`src/rtl/trigger_capture.sv`:
```
`default_nettype none
// ============================================================================
// Module      : trigger_capture
// Description : Oscilloscope frame-RAM writer. Samples into a circular buffer,
//               detects a level/slope trigger and holds one pre/post frame.
// Revision    : 1.0 - initial release
// ============================================================================
module trigger_capture #(
    parameter int DATA_W   = 8,
    parameter int ADDR_W   = 9,
    parameter int PRE_TRIG = 100,
    parameter int AUTO_TO  = 4095
) (
    input  logic              sys_clk,
    input  logic              rst_n,
    input  logic              sample_en,
    input  logic              sample_type,
    input  logic              arm,
    input  logic              trig_slope,
    input  logic [DATA_W-1:0] trig_level,
    input  logic [DATA_W-1:0] adc_db,
    output logic              wr_en,
    output logic [ADDR_W-1:0] wr_addr,
    output logic [DATA_W-1:0] wr_data,
    output logic              frame_ready,
    input  logic              frame_ack,
    output logic [ADDR_W-1:0] start_addr,
    output logic              trig_forced,
    output logic [2:0]        state
);

    typedef enum logic [2:0] {
        S_IDLE = 3'd0,
        S_PRE  = 3'd1,
        S_WAIT = 3'd2,
        S_POST = 3'd3,
        S_DONE = 3'd4
    } state_t;

    localparam int                c_TO_W       = (AUTO_TO > 1) ? $clog2(AUTO_TO + 1) : 1;
    localparam logic [ADDR_W-1:0] c_LEN_SINGLE = ADDR_W'(200);
    localparam logic [ADDR_W-1:0] c_LEN_DOUBLE = ADDR_W'(400);
    localparam logic [ADDR_W-1:0] c_ONE        = ADDR_W'(1);
    localparam logic [ADDR_W-1:0] c_PRE        = ADDR_W'(PRE_TRIG);
    localparam logic [ADDR_W-1:0] c_PRE_LAST   = ADDR_W'((PRE_TRIG > 0) ? PRE_TRIG - 1 : 0);
    localparam logic [c_TO_W-1:0] c_TO_LAST    = c_TO_W'((AUTO_TO > 0) ? AUTO_TO - 1 : 0);
    localparam logic [c_TO_W-1:0] c_TO_ONE     = c_TO_W'(1);
    localparam logic              c_TO_EN      = (AUTO_TO != 0);

    state_t              r_state;
    state_t              w_next;
    logic [ADDR_W-1:0]   r_len;
    logic [ADDR_W-1:0]   r_wr_ptr;
    logic [ADDR_W-1:0]   r_pre_cnt;
    logic [ADDR_W-1:0]   r_post_cnt;
    logic [ADDR_W-1:0]   r_trig_addr;
    logic [c_TO_W-1:0]   r_to_cnt;
    logic [DATA_W-1:0]   r_prev;
    logic                r_prev_valid;
    logic                r_forced;
    logic                r_wr_en;
    logic [ADDR_W-1:0]   r_wr_addr;
    logic [DATA_W-1:0]   r_wr_data;
    logic                r_frame_ready;
    logic [ADDR_W-1:0]   r_start_addr;
    logic                r_trig_forced;

    logic                w_strobe;
    logic                w_cross;
    logic                w_real_trig;
    logic                w_timeout;
    logic [ADDR_W-1:0]   w_ptr_next;
    logic [ADDR_W-1:0]   w_post_next;
    logic [ADDR_W-1:0]   w_start;
    logic                w_hold;

    always_comb begin
        w_strobe    = sample_en && ((r_state == S_PRE) || (r_state == S_WAIT) || (r_state == S_POST));
        w_cross     = trig_slope ? ((r_prev < trig_level) && (adc_db >= trig_level))
                                 : ((r_prev > trig_level) && (adc_db <= trig_level));
        w_real_trig = w_strobe && (r_state == S_WAIT) && r_prev_valid && w_cross;
        w_timeout   = c_TO_EN && w_strobe && (r_state == S_WAIT) && (r_to_cnt == c_TO_LAST);
        w_ptr_next  = (r_wr_ptr == r_len - c_ONE) ? '0 : r_wr_ptr + c_ONE;
        w_post_next = r_post_cnt + c_ONE;
        // Oldest sample sits PRE_TRIG behind the trigger, folded back into [0, L).
        w_start     = (r_trig_addr < c_PRE) ? (r_trig_addr + r_len - c_PRE)
                                            : (r_trig_addr - c_PRE);
        w_hold      = (r_state == S_DONE) && !frame_ack;

        w_next = r_state;
        case (r_state)
            S_IDLE: if (arm) w_next = S_PRE;
            S_PRE:  if (w_strobe && (r_pre_cnt == c_PRE_LAST)) w_next = S_WAIT;
            S_WAIT: if (w_real_trig || w_timeout) w_next = S_POST;
            S_POST: if (w_strobe && (w_post_next == r_len - c_PRE)) w_next = S_DONE;
            S_DONE: if (frame_ack) w_next = S_IDLE;
            default: w_next = S_IDLE;
        endcase
    end

    always_ff @(posedge sys_clk or negedge rst_n) begin
        if (!rst_n) begin
            r_state       <= S_IDLE;
            r_len         <= '0;
            r_wr_ptr      <= '0;
            r_pre_cnt     <= '0;
            r_post_cnt    <= '0;
            r_trig_addr   <= '0;
            r_to_cnt      <= '0;
            r_prev        <= '0;
            r_prev_valid  <= 1'b0;
            r_forced      <= 1'b0;
            r_wr_en       <= 1'b0;
            r_wr_addr     <= '0;
            r_wr_data     <= '0;
            r_frame_ready <= 1'b0;
            r_start_addr  <= '0;
            r_trig_forced <= 1'b0;
        end else begin
            r_state <= w_next;
            r_wr_en <= w_strobe;
            if (w_strobe) begin
                r_wr_addr    <= r_wr_ptr;
                r_wr_data    <= adc_db;
                r_wr_ptr     <= w_ptr_next;
                r_prev       <= adc_db;
                r_prev_valid <= 1'b1;
            end
            case (r_state)
                S_IDLE: begin
                    if (arm) begin
                        r_len        <= sample_type ? c_LEN_DOUBLE : c_LEN_SINGLE;
                        r_wr_ptr     <= '0;
                        r_pre_cnt    <= '0;
                        r_post_cnt   <= '0;
                        r_to_cnt     <= '0;
                        r_prev_valid <= 1'b0;
                        r_forced     <= 1'b0;
                    end
                end
                S_PRE: if (w_strobe) r_pre_cnt <= r_pre_cnt + c_ONE;
                S_WAIT: begin
                    if (w_strobe) r_to_cnt <= r_to_cnt + c_TO_ONE;
                    // A genuine crossing on the timeout strobe is not reported as forced.
                    if (w_real_trig || w_timeout) begin
                        r_trig_addr <= r_wr_ptr;
                        r_post_cnt  <= c_ONE;
                        r_forced    <= !w_real_trig;
                    end
                end
                S_POST: if (w_strobe) r_post_cnt <= w_post_next;
                default: ;
            endcase
            r_frame_ready <= w_hold;
            r_start_addr  <= w_hold ? w_start : '0;
            r_trig_forced <= w_hold ? r_forced : 1'b0;
        end
    end

    assign wr_en       = r_wr_en;
    assign wr_addr     = r_wr_addr;
    assign wr_data     = r_wr_data;
    assign frame_ready = r_frame_ready;
    assign start_addr  = r_start_addr;
    assign trig_forced = r_trig_forced;
    assign state       = r_state;

endmodule
`default_nettype wire
```
`config.mk`:
```
export PLATFORM = asap7
export DESIGN_NAME = trigger_capture
export DESIGN_NICKNAME = d
export VERILOG_FILES = /design/src/rtl/trigger_capture.sv
export SDC_FILE = /design/constraint.sdc
export NUM_CORES = 1
export LEC_CHECK = 0
export CELL_PAD_IN_SITES_DETAIL_PLACEMENT = 1
export CELL_PAD_IN_SITES_GLOBAL_PLACEMENT = 2
export CORE_UTILIZATION = 35
export CORNER = WC
export CTS_CLUSTER_SIZE = 30
export DETAILED_ROUTE_END_ITERATION = 8
export DONT_BUFFER_PORTS = 1
export GPL_TIMING_DRIVEN = 0
export HOLD_SLACK_MARGIN = 5.0
export PLACE_DENSITY = 0.75
export SETUP_SLACK_MARGIN = 40.0
export SLEW_MARGIN = 15
export SYNTH_ARGS = -nofsm -noshare
export SYNTH_HDL_FRONTEND = slang
export SYNTH_SLANG_ARGS = --single-unit
```
`constraint.sdc`:
```
# times in ps, capacitances in fF
create_clock -name sys_clk -period 880 [get_ports sys_clk]
set_input_delay 44 -clock sys_clk [delete_from_list [all_inputs] [get_ports sys_clk]]
set_output_delay 44 -clock sys_clk [all_outputs]
set_load 3 [all_outputs]
```
# Word-level counts from Yosys, hierarchy flattened
# Index checks and enable logic that the tools add are counted.
[totals]
ff_bits = 91
in_bits = 23
out_inout_bits = 32
[classes]
add_sub_neg = 9
magnitude_cmp = 5
eq_ne = 16
mux = 30
reduce_logical = 26
[ops]
columns = ["cell", "n"]
rows = [
  ["$mux 9", 11],
  ["$add 9x1->9 const B", 3],
  ["$pmux 9 s3", 1],
  ["$sub 9x7->9 const B", 3],
  ["$mux 12", 2],
  ["$pmux 12 s2", 1],
  ["$eq 9x9->1", 2],
  ["$pmux 9 s2", 1],
  ["$mux 3", 5],
  ["$pmux 3 s5", 1],
  ["$add 12x1->12 const B", 1],
  ["$eq 12x12->1 const B", 1],
  ["$logic_and 1x1->1", 10],
  ["$ne 2x2->1 const B", 5],
  ["$add 9x9->9", 1],
  ["$eq 9x7->1 const B", 1],
  ["$lt 9x7->1 const B", 1],
  ["$reduce_and 3->1", 3],
  ["$sub 9x1->9 const B", 1],
  ["$ge 8x8->1", 1],
  ["$gt 8x8->1", 1],
  ["$le 8x8->1", 1],
  ["$lt 8x8->1", 1],
  ["$mux 1", 7],
  ["other kinds (13)", 21],
]

# Longest topological paths before layout
# Gate-level depths: netlist of run 1.
[logic_depth]
ltp_word = 10
depth_mapped = 10

# Least setup slack after synthesis of run 1
# Ideal clock, no wire load.
[synth_path]
path_kind = "reg-to-reg"
from = "register r_post_cnt[2]"
to = "register r_state[1] (netlist: state[1])"
setup_time_ps = 34.1
arrival_time_ps = 545.8
setup_slack_ps = 300.2
stages_incl_launch_ff = 10
cell_sequence = "DFFASRHQNx1 OR4x1 OR2x2 BUFx6f OR4x1 XNOR2x1 AND4x1 AO32x1 AND4x1 OR3x1"
[synth_via]
elab_chain_cells = 5
[synth_rtl]
columns = ["item", "line_no", "rtl"]
rows = [
  ["start, declared", "55", "logic [ADDR_W-1:0] r_post_cnt;"],
  ["start signal, assigned", "147", "r_post_cnt <= c_ONE;"],
  ["start signal, assigned", "151", "S_POST: if (w_strobe) r_post_cnt <= w_post_next;"],
  ["$add 9x1->9", "84", "w_post_next = r_post_cnt + c_ONE;"],
  ["$eq 9x9->1", "95", "S_POST: if (w_strobe && (w_post_next == r_len - c_PRE)) w_next = S_DONE;"],
  ["$logic_and 1x1->1", "95", ""],
  ["$ne 2x1->1 (no source line)", "-", ""],
  ["$reduce_and 5->1 (no source line)", "-", ""],
  ["end signal, assigned", "120", "r_state <= w_next;"],
  ["end, declared", "50", "state_t r_state;"],
]
# No other way between the ends.
# A chain may end at the register's enable or synchronous reset.

# Final worst setup path of run 1
[layout_path]
from = "register r_state[2] (netlist: state[2])"
to = "register r_to_cnt[10]"
[layout_via]
elab_chain_cells = 6
word_cells_on_any_way = 12
cone_classes = "eq/ne: 5; mux: 1; reduce/logical: 6"
[layout_rtl]
columns = ["item", "line_no", "rtl"]
rows = [
  ["$eq 3x1->1 or $eq 3x2->1 (tied branches)", "78, 129", ""],
  ["$logic_or 1x1->1 (2 in a row)", "78", "w_strobe = sample_en && ((r_state == S_PRE) || (r_state == S_WAIT) || (r_state == S_POST));"],
  ["$logic_and 1x1->1", "78", ""],
  ["$ne 2x2->1 (no source line)", "-", ""],
  ["$reduce_and 3->1 (no source line)", "-", ""],
  ["end signal, assigned", "143", "if (w_strobe) r_to_cnt <= r_to_cnt + c_TO_ONE;"],
  ["end, declared", "57", "logic [c_TO_W-1:0] r_to_cnt;"],
]
# Parallel ways exist; a longest one is shown, timed or not.

==> results of run 1 <==
-- Yosys cell counts (2+ instances only) --
cell type and instances:
DFFASRHQNx1 85, INVx1 61, NAND2x1 41, AND2x2 34
AND3x1 31, AO21x1 29, OA21x2 29, OR3x1 25
BUFx2 22, XNOR2x2 22, AOI21x1 17, XOR2x2 17
NOR2x1 15, OAI21x1 15, OR4x1 15, OR2x2 14
AND4x1 8, OA211x2 8, MAJx2 5, AND5x1 3
AO22x1 3, AO32x1 3, FAx1 3, OA31x2 3
AO221x1 2, BUFx6f 2, INVx2 2
-- layer usage --
metal  track usage, %  vias to the layer above  routed length (µm)
M7                  0                        -                   0
M6                  0                        0                   0
M5               1.84                        0                  35
M4               2.41                       34                  98
M3               14.4                      147                 790
M2               14.8                     2915                 605
M1                  -                     1896                   -
-- cell usage in the layout, fill, tap and decap left out, types with 17 or more instances in the layout --
cell	count
AO21x1	29
NAND2x1	41
OR3x1	25
OA21x2	29
BUFx2	48
AND2x2	34
XOR2x2	17
XNOR2x2	22
TIEHIx1	85
DFFASRHQNx1	85
INVx1	61
AND3x1	31
AOI21x1	17
-- tightest hold or removal path, cell delays in order --
cell and delay (ps):
BUFx2 20, AND3x1 34, BUFx2 29, AOI21x1 12
-- metrics by stage --
| stage | hold WS, ps | utilization (%) |
|---|---|---|
| after global routing | 9.50 | 40.8 |
| after CTS | 9.13 | 40.8 |
| final | 15.4 | 40.8 |
| after detailed placement | 19.8 | 38.9 |
| after floorplan | 15.8 | - |
| after global placement | 20.1 | 38.9 |
-- power groups by stage --
stage                     Combinational (mW)  Clock, mW  Sequential [mW]
after floorplan                        0.185          0            0.129
after global placement                 0.205          0            0.133
after detailed placement               0.207          0            0.134
after CTS                              0.214     0.0539            0.131
after global routing                   0.225     0.0570            0.133
final                                  0.213     0.0527            0.131
-- worst min-delay path by stage --
stage                            from       endpoint
after floorplan                 rst_n    frame_ready
after global placement          rst_n  start_addr[4]
after detailed placement        rst_n  start_addr[2]
after CTS                 sample_type       r_len[6]
after global routing      sample_type       r_len[6]
final                     sample_type       r_len[6]
-- sequential cells by signal (all words and copies together) (netlist names), 3 cells and up --
signal       flops
r_len            3
r_post_cnt       9
r_pre_cnt        9
r_to_cnt        12
r_trig_addr      9
r_wr_ptr         9
start_addr       9
state            3
wr_addr          9
wr_data          8
-- cells by family after synthesis --
kind of cell	after synthesis	synth area share, %
and+or+nand+nor	187	22.7
AOI/OAI and AO/OA	114	17.0
buffers and inverters	88	6.41
DFF	85	43.4
xor gates and xnor gates	40	8.67
adders and majority gates	8	1.71
other	1	0.0590
-- cell type report --
cell class | count | area (µm²) | area share, %
Multi-Input combinational cell | 349 | 37.2 | 43.8
Inverter | 64 | 2.86 | 3.37
Timing Repair Buffer | 27 | 2.17 | 2.56
Clock inverter | 6 | 0.773 | 0.910
Clock buffer | 10 | 0.991 | 1.17
Tap cell | 106 | 3.09 | 3.64
Buffer | 24 | 1.90 | 2.23
Sequential cell | 85 | 32.2 | 38.0
Tie cell | 85 | 3.72 | 4.38
==> out/metrics.csv, run 1 <==
stage,metric,value,unit
timing,rsz0062_at_grt,false,
setup_path,crit_buf_inv,2,
synthesis,async_flop_share,100,%
timing,fmax,1570,MHz
pwr,total_power,396,µW
timing,final_max_slew_viol_count,0,
floorplan,fp.coreArea,208,µm²
synthesis,yosysSeqAreaShare,43.4,%
final_layout,layout.nets,671,
synthesis,synth_top_area_share,43.4,%
global_route,grt_pass1_wl,2430,µm
detailed_routing,route.vias.total,4992,
synthesis,yosys.area.top_type,DFFASRHQNx1,
pwr,power_frac_seq,33.0,%
detailed_routing,drc,0,
cts,insertion_delay,98,ps
cts,htreeDepth,3,
setup_path,critical_path.max_fanout,10,
detailed_routing,drt_wl_total,1530,µm
pwr,switching_share,42.8,%
cts,clk_pin_slew_worst_paths,40,ps
timing,clock_skew,8.04,ps
global_route,overflow,0,
synthesis,synth-seq-cells,85,
final_layout,syn_to_final_growth,14.4,%
final_layout,num_antenna_cells,0,
pwr,power.net_switching,170,µW
pwr,max-vdd-ir-drop,991,µV
synthesis,ys_types,36,
cts,hold_buffers,27,
cts,clock-root-buffer,BUFx4,
cts,cts.sinks,85,
setup_path,worstPathCellList,BUFx6f -> INVx3 -> OR4x1 -> AO21x2 -> OR3x1 -> OR2x2 -> OR4x1 -> XOR2x2 -> AND2x2,
final_layout,n_fill_cell,1293,
pwr,p_int,226,µW
global_route,grt_max_degree,86,
synthesis,avgSynthCellArea,0.142,µm²
timing,hold_violations,0,
hold_path,hp-class,in2reg,
timing,slew_headroom,47.4,%
cts,cts_setup_buffers,0,
synthesis,synth_cells,523,
setup_path,max_stage_delay,113,ps
setup_path,path_class,reg2reg,
placed_design,placed_area,81.0,µm²
detailed_routing,routedWlPerCell,2.02,µm
pwr,combPwrFrac,53.7,%
setup_path,worstPathArrival,708,ps
final_layout,drive_gt1_share,31.5,%
setup_path,crit_path_start_kind,register,
floorplan,ios,55,
pwr,p_per_area,4670,mW/mm²
final_layout,fin_area,84.9,µm²
floorplan,dieArea,274,µm²
setup_path,r2r_start,state[2],
setup_path,path_common_cell,OR4x1,
floorplan,initial_core_util,35.7,%
detailed_routing,vias_per_cell,6.60,
setup_path,crit_end,r_to_cnt[10],
detailed_routing,initialDrtViolationCount,126,
cts,cts_tree,built,
pwr,leakagePower,804,nW
setup_path,cp_top_family,simple AND/OR/NAND/NOR gates,
setup_path,ff2ff_path_depth,9,
setup_path,crit_start,state[2],
placed_design,place_ws,252,ps
placed_design,dpl.cell_count,713,
detailed_routing,ant_nets,0,
floorplan,die_x,16.6,µm
timing,setup_violations,0,
setup_path,crit_path_end_kind,register,
setup_path,critical_path_depth,9,
setup_path,crit_slowest_cell,DFFASRHQNx1,
setup_path,r2r_end,r_to_cnt[10],
synthesis,yosys_warnings,1,
synthesis,synth_area_leaders,"DFFASRHQNx1 (43%), NAND2x1 (4.8%), XNOR2x2 (4.8%)",
pwr,power.share.clock,13.3,%
setup_path,required,952,ps
floorplan,rows,53,
outcome,status,"complete, no violations",
global_route,grt_pass1_vias,4842,
floorplan,fp.dieH,16.6,µm
timing,period_share,72.3,%
synthesis,ys.flop_type,DFFASRHQNx1,
cts,cts_buffers,9,
placed_design,routabilityCongestion,0.530,
setup_path,r2r_slack,244,ps
placed_design,io_buffers,0,
global_route,grt_usage,6.85,%
job,maxCapViolCount,0,
synthesis,synth_area,74.2,µm²
timing,tns,0,ps
final_layout,fin_cells,756,
cts,clock_path_buffers,2,
timing,layout_min_cycle_time,636,ps
timing,finalWorstSetupSlack,244,ps
hold_path,holdPathStages,4,
detailed_routing,drtPass1Iterations,3,
placed_design,dpl.hpwl,1110,µm
timing,worst_pin_slew,168,ps
(Power assumes the default switching activity.)
==> run 2: changes to the inputs <==
==> constraint.sdc (replaced) <==
# times in ps, capacitances in fF
create_clock -name sys_clk -period 660 [get_ports sys_clk]
set_input_delay 33 -clock sys_clk [delete_from_list [all_inputs] [get_ports sys_clk]]
set_output_delay 33 -clock sys_clk [all_outputs]
set_load 3 [all_outputs]
==> run 2 against run 1 <==
  * Final area increased by 1.6%
  * Wire length increased by 1.1%
  * Sequential share of layout area decreased by 0.59 points
  * Die area unchanged
  * Worst setup slack got worse by 190 ps
  * Sequential cell count unchanged
  * Fmax increased by 4.3%
  * Power increased by 35%
  * Final cell count increased by 2.4%
  * Combinational power increased by 37%
  * Non-clock buffer count increased by 18
  * Critical endpoint is now r_pre_cnt[8]
  * Largest power group unchanged
  * Highest routed layer unchanged
==> out/metrics.csv, run 2 (synthesis results as in run 1) <==
stage,metric,value,unit,change
detailed_routing,drtPass1Iterations,4,,was 3
job,maxCapViolCount,0,,unchanged
setup_path,crit_buf_inv,1,,was 2
setup_path,worstPathCellList,BUFx2 -> OA21x2 -> OR4x1 -> OR2x2 -> OR3x1 -> OR4x1 -> XOR2x2 -> AND2x2,,was BUFx6f -> INVx3 -> OR4x1 -> AO21x2 -> OR3x1 -> OR2x2 -> OR4x1 -> XOR2x2 -> AND2x2
global_route,grt_pass1_vias,4878,,was 4842
placed_design,placed_area,81.0,µm²,unchanged
final_layout,layout_common_cells,"DFFASRHQNx1 (85), TIEHIx1 (85), BUFx2 (66)",,"was DFFASRHQNx1 (85), TIEHIx1 (85), INVx1 (61)"
timing,hold_violations,0,,unchanged
cts,cts_tree,built,,unchanged
final_layout,num_antenna_cells,0,,unchanged
placed_design,dpl.hpwl,1110,µm,unchanged
timing,worst_pin_slew,176,ps,was 168 ps
setup_path,required,729,ps,was 952 ps
timing,fmax,1640,MHz,was 1570 MHz
detailed_routing,route.vias.total,5082,,was 4992
floorplan,rows,53,,unchanged
hold_path,hp-class,in2async,,was in2reg
setup_path,crit_slowest_cell,DFFASRHQNx1,,unchanged
setup_path,crit_path_end_kind,register,,unchanged
placed_design,dpl.cell_count,713,,unchanged
final_layout,fin_cells,774,,was 756
setup_path,worstPathArrival,678,ps,was 708 ps
cts,cts_buffers,9,,unchanged
setup_path,r2r_slack,50,ps,was 244 ps
outcome,status,"complete, no violations",,unchanged
cts,insertion_delay,98,ps,about the same
setup_path,critical_path.max_fanout,10,,unchanged
setup_path,cp_top_family,simple AND/OR/NAND/NOR gates,,unchanged
placed_design,place_ws,32.1,ps,was 252 ps
final_layout,fin_area,86.2,µm²,was 84.9 µm²
detailed_routing,drt_wl_total,1550,µm,was 1530 µm
detailed_routing,drc,0,,unchanged
setup_path,path_class,reg2reg,,unchanged
global_route,overflow,0,,unchanged
placed_design,routabilityCongestion,0.530,,unchanged
detailed_routing,routedWlPerCell,2.00,µm,was 2.02 µm
cts,clock_path_buffers,2,,unchanged
final_layout,syn_to_final_growth,16.2,%,was 14.4%
pwr,p_per_area,6200,mW/mm²,was 4670 mW/mm²
cts,htreeDepth,3,,unchanged
pwr,leakagePower,827,nW,was 804 nW
final_layout,n_fill_cell,1318,,was 1293
timing,final_max_slew_viol_count,0,,unchanged
floorplan,fp.dieH,16.6,µm,unchanged
detailed_routing,initialDrtViolationCount,108,,was 126
timing,slew_headroom,45.1,%,was 47.4%
final_layout,largest_register_ffs,12,,unchanged
floorplan,ios,55,,unchanged
setup_path,max_stage_delay,118,ps,was 113 ps
final_layout,utilization,41.5,%,was 40.8%
timing,clock_skew,7.86,ps,was 8.04 ps
cts,clk_pin_slew_worst_paths,42,ps,was 40 ps
floorplan,die_x,16.6,µm,unchanged
global_route,grt_max_degree,86,,unchanged
global_route,grt_usage,6.87,%,was 6.85%
timing,rsz0062_at_grt,true,,was false
floorplan,fp.coreArea,208,µm²,unchanged
timing,tns,0,ps,unchanged
floorplan,initial_core_util,35.7,%,unchanged
detailed_routing,vias_per_cell,6.57,,was 6.60
detailed_routing,ant_nets,0,,unchanged
timing,setup_violations,0,,unchanged
pwr,max-vdd-ir-drop,1350,µV,was 991 µV
final_layout,layout.nets,689,,was 671
cts,clock-root-buffer,BUFx4,,unchanged
timing,finalWorstSetupSlack,50.1,ps,was 244 ps
global_route,grt_pass1_wl,2440,µm,was 2430 µm
floorplan,dieArea,274,µm²,unchanged
final_layout,regMostFlops,r_to_cnt,,unchanged
final_layout,drive_gt1_share,33.5,%,was 31.5%
setup_path,crit_path_start_kind,register,,unchanged
placed_design,io_buffers,0,,unchanged
setup_path,path_common_cell,OR4x1,,unchanged
timing,layout_min_cycle_time,610,ps,was 636 ps
cts,cts.sinks,85,,unchanged
timing,period_share,92.4,%,was 72.3%
run 2: changes by cell type in the layout (fill, tap and decap cells not counted), sizes merged:
cell / before / now
BUF: 61 / 79
run 2: repair_timing:
action                                  in CTS  in global routing
endpoints found under the setup margin       2                  3
pin swaps                                    1                  0
endpoints found under the hold margin      103                  7
hold buffers                                30                  6
setup buffers                                4                  5
gates cloned                                 0                  0
run 2: area by class of cell:
class	instances	area, µm²	share of cell area, %
tie cells	85	3.72	4.31
clock inverters	6	0.773	0.896
well taps	106	3.09	3.58
clock buffers	10	0.991	1.15
plain buffers	24	1.90	2.20
repair buffers	45	3.48	4.04
inverters	64	2.87	3.33
multi-input cells	349	37.2	43.1
flip-flops and latches	85	32.2	37.4
run 2: worst paths after layout:
check,from,endpoint,depth (start not counted)
worst max-delay path,state[0],r_pre_cnt[8],8
worst min-delay path,rst_n,wr_addr[7],3
worst max register to register,state[0],r_pre_cnt[8],8
worst min register to register,r_trig_addr[1],start_addr[1],1
max in group asynchronous,rst_n,r_post_cnt[3],3
min in group sys_clk,sample_en,r_post_cnt[2],4
run 2: metrics by stage:
stage,total power [mW],hold slack (ps)
floorplan,0.419,4.75
global placement,0.450,9.07
detailed placement,0.454,8.76
CTS,0.536,5.44
global route,0.560,5.97
finish,0.535,13.1
run 2: per-layer routing:
layer,routed length [µm],global-route usage (%),up-vias
M7,0,0,-
M6,0,0,0
M5,37,1.84,0
M4,99,2.41,38
M3,797,14.4,160
M2,612,14.8,2952
M1,-,-,1932
run 2: tightest hold or removal path: cells and delay by family:
kind | cells | cell delay (ps)
buf+inv | 3 | 129
run 2: where the power goes:
group / total (mW) / leakage (nW) / internal [mW] / switching, mW
clock network: 0.0702 / 25.1 / 0.0247 / 0.0455
logic: 0.292 / 622 / 0.140 / 0.152
registers: 0.172 / 180 / 0.142 / 0.0305
==> run 3: changes to the inputs <==
==> constraint.sdc (replaced) <==
# times in ps, capacitances in fF
create_clock -name sys_clk -period 660 [get_ports sys_clk]
set_input_delay 132 -clock sys_clk [delete_from_list [all_inputs] [get_ports sys_clk]]
set_output_delay 132 -clock sys_clk [all_outputs]
set_load 3 [all_outputs]
==> run 3 against run 2 <==
  * Highest routed layer unchanged
  * Global-route usage is 0.13 points lower
  * Fmax is 0.44% higher
  * Register-to-register slack better by 3 ps
  * Worst setup slack better by 2.6 ps
  * Critical path depth is 2 higher
  * Largest power group unchanged
  * First-iteration DRC count is 7.4% higher
  * Non-clock buffer count is 35 lower
  * Largest cell class unchanged
==> out/metrics.csv, run 3 (synthesis results as in run 1) <==
stage,metric,value,unit,change
outcome,status,"complete, no violations",,unchanged
placed_design,routabilityCongestion,0.530,,unchanged
floorplan,die_x,16.6,µm,unchanged
cts,clk_pin_slew_worst_paths,44,ps,was 42 ps
placed_design,dpl.hpwl,1110,µm,unchanged
global_route,grt_max_degree,86,,unchanged
pwr,total_power,526,µW,was 535 µW
setup_path,crit_slowest_cell,DFFASRHQNx1,,unchanged
cts,clock_path_buffers,2,,unchanged
pwr,combPwrFrac,53.9,%,was 54.6%
setup_path,worstPathCellList,BUFx2 -> NAND2x1 -> AO21x1 -> BUFx2 -> OR4x1 -> OR3x1 -> OR2x2 -> OR2x2 -> XOR2x2 -> AND2x2,,was BUFx2 -> OA21x2 -> OR4x1 -> OR2x2 -> OR3x1 -> OR4x1 -> XOR2x2 -> AND2x2
floorplan,initial_core_util,35.7,%,unchanged
floorplan,dieArea,274,µm²,unchanged
pwr,max-vdd-ir-drop,1340,µV,was 1350 µV
timing,worst_pin_slew,182,ps,was 176 ps
timing,fmax,1650,MHz,was 1640 MHz
cts,htreeDepth,3,,unchanged
global_route,grt_usage,6.74,%,was 6.87%
setup_path,max_stage_delay,109,ps,was 118 ps
cts,clock-root-buffer,BUFx4,,unchanged
timing,final_max_slew_viol_count,0,,unchanged
timing,slew_headroom,43.0,%,was 45.1%
floorplan,fp.coreArea,208,µm²,unchanged
cts,cts_tree,built,,unchanged
placed_design,place_ws,32.1,ps,unchanged
final_layout,fin_area,83.6,µm²,was 86.2 µm²
detailed_routing,drtPass1Iterations,4,,unchanged
pwr,power.share.clock,13.3,%,was 13.1%
cts,cts.sinks,85,,unchanged
timing,period_share,92.0,%,was 92.4%
final_layout,drive_gt1_share,29.9,%,was 33.5%
final_layout,layout.nets,654,,was 689
setup_path,required,728,ps,was 729 ps
placed_design,io_buffers,0,,unchanged
timing,setup_violations,0,,unchanged
timing,hold_violations,0,,unchanged
setup_path,crit_path_end_kind,register,,unchanged
setup_path,worstPathArrival,675,ps,was 678 ps
final_layout,fin_cells,739,,was 774
setup_path,path_class,reg2reg,,unchanged
final_layout,num_antenna_cells,0,,unchanged
final_layout,n_fill_cell,1287,,was 1318
placed_design,dpl.cell_count,713,,unchanged
timing,clock_skew,7.77,ps,was 7.86 ps
setup_path,r2r_slack,53,ps,was 50 ps
pwr,switching_share,42.8,%,was 42.6%
final_layout,utilization,40.2,%,was 41.5%
timing,rsz0062_at_grt,true,,unchanged
floorplan,ios,55,,unchanged
pwr,p_per_area,6290,mW/mm²,was 6200 mW/mm²
detailed_routing,drt_wl_total,1500,µm,was 1550 µm
detailed_routing,routedWlPerCell,2.04,µm,was 2.00 µm
global_route,overflow,0,,unchanged
final_layout,syn_to_final_growth,12.7,%,was 16.2%
timing,timing.hold.ws,35.8,ps,was 13.1 ps
final_layout,largest_register_ffs,12,,unchanged
job,maxCapViolCount,0,,unchanged
detailed_routing,initialDrtViolationCount,116,,was 108
hold_path,hp-class,in2reg,,was in2async
cts,cts_buffers,9,,unchanged
detailed_routing,route.vias.total,4921,,was 5082
floorplan,fp.dieH,16.6,µm,unchanged
cts,insertion_delay,97,ps,was 98 ps
pwr,p_int,300,µW,was 306 µW
setup_path,crit_buf_inv,2,,was 1
global_route,grt_pass1_vias,4723,,was 4878
detailed_routing,drc,0,,unchanged
global_route,grt_pass1_wl,2380,µm,was 2440 µm
pwr,power.net_switching,225,µW,was 228 µW
setup_path,cp_top_family,simple AND/OR/NAND/NOR gates,,unchanged
setup_path,crit_path_start_kind,register,,unchanged
final_layout,regMostFlops,r_to_cnt,,unchanged
detailed_routing,vias_per_cell,6.66,,was 6.57
detailed_routing,ant_nets,0,,unchanged
setup_path,critical_path.max_fanout,6,,was 10
pwr,leakagePower,786,nW,was 827 nW
timing,finalWorstSetupSlack,52.8,ps,was 50.1 ps
timing,tns,0,ps,unchanged
pwr,power_frac_seq,32.8,%,was 32.2%
placed_design,placed_area,81.0,µm²,unchanged
floorplan,rows,53,,unchanged
final_layout,layout_common_cells,"DFFASRHQNx1 (85), TIEHIx1 (85), INVx1 (61)",,"was DFFASRHQNx1 (85), TIEHIx1 (85), BUFx2 (66)"
timing,layout_min_cycle_time,607,ps,was 610 ps
[run 3: power groups by stage]
stage / clock network (mW) / logic (mW) / registers, mW
after floorplan: 0 / 0.247 / 0.173
after global placement: 0 / 0.273 / 0.177
after detailed placement: 0 / 0.276 / 0.178
after CTS: 0.0718 / 0.283 / 0.174
after global routing: 0.0759 / 0.300 / 0.175
final: 0.0702 / 0.284 / 0.172
[run 3: layout make-up]
class	count	area, µm²	area share, %
inverters	64	2.87	3.44
well taps	106	3.09	3.70
clock buffers	10	0.991	1.19
multi-input cells	349	37.2	44.5
plain buffers	24	1.90	2.27
repair buffers	10	0.831	0.994
flip-flops and latches	85	32.2	38.5
tie cells	85	3.72	4.45
clock inverters	6	0.773	0.924
[run 3: path summary, 6_finish.rpt]
kind                           startpoint              to  depth (start not counted)
setup / recovery                 state[2]     r_wr_ptr[7]                         10
hold / removal                  adc_db[0]      wr_data[0]                          1
setup reg to reg                 state[2]     r_wr_ptr[7]                         10
hold reg to reg            r_trig_addr[1]   start_addr[1]                          1
max in group asynchronous           rst_n   r_post_cnt[3]                          1
min in group asynchronous           rst_n  r_trig_addr[3]                          1
[run 3: what timing repair did]
item | 4_1_cts | 5_1_grt
pin swaps | 1 | 0
hold endpoints to repair | 85 | 0
setup buffers | 4 | 5
hold buffers | 1 | 0
endpoints found under the setup margin | 2 | 3
[run 3: metal layers]
| metal | vias to the layer above | wire (µm) | global-route usage (%) |
|---|---|---|---|
| M1 | 1861 | - | - |
| M2 | 2867 | 597 | 14.5 |
| M3 | 157 | 766 | 13.8 |
| M4 | 36 | 100 | 2.50 |
| M5 | 0 | 40 | 2.02 |
| M6 | 0 | 0 | 0 |
| M7 | - | 0 | 0 |
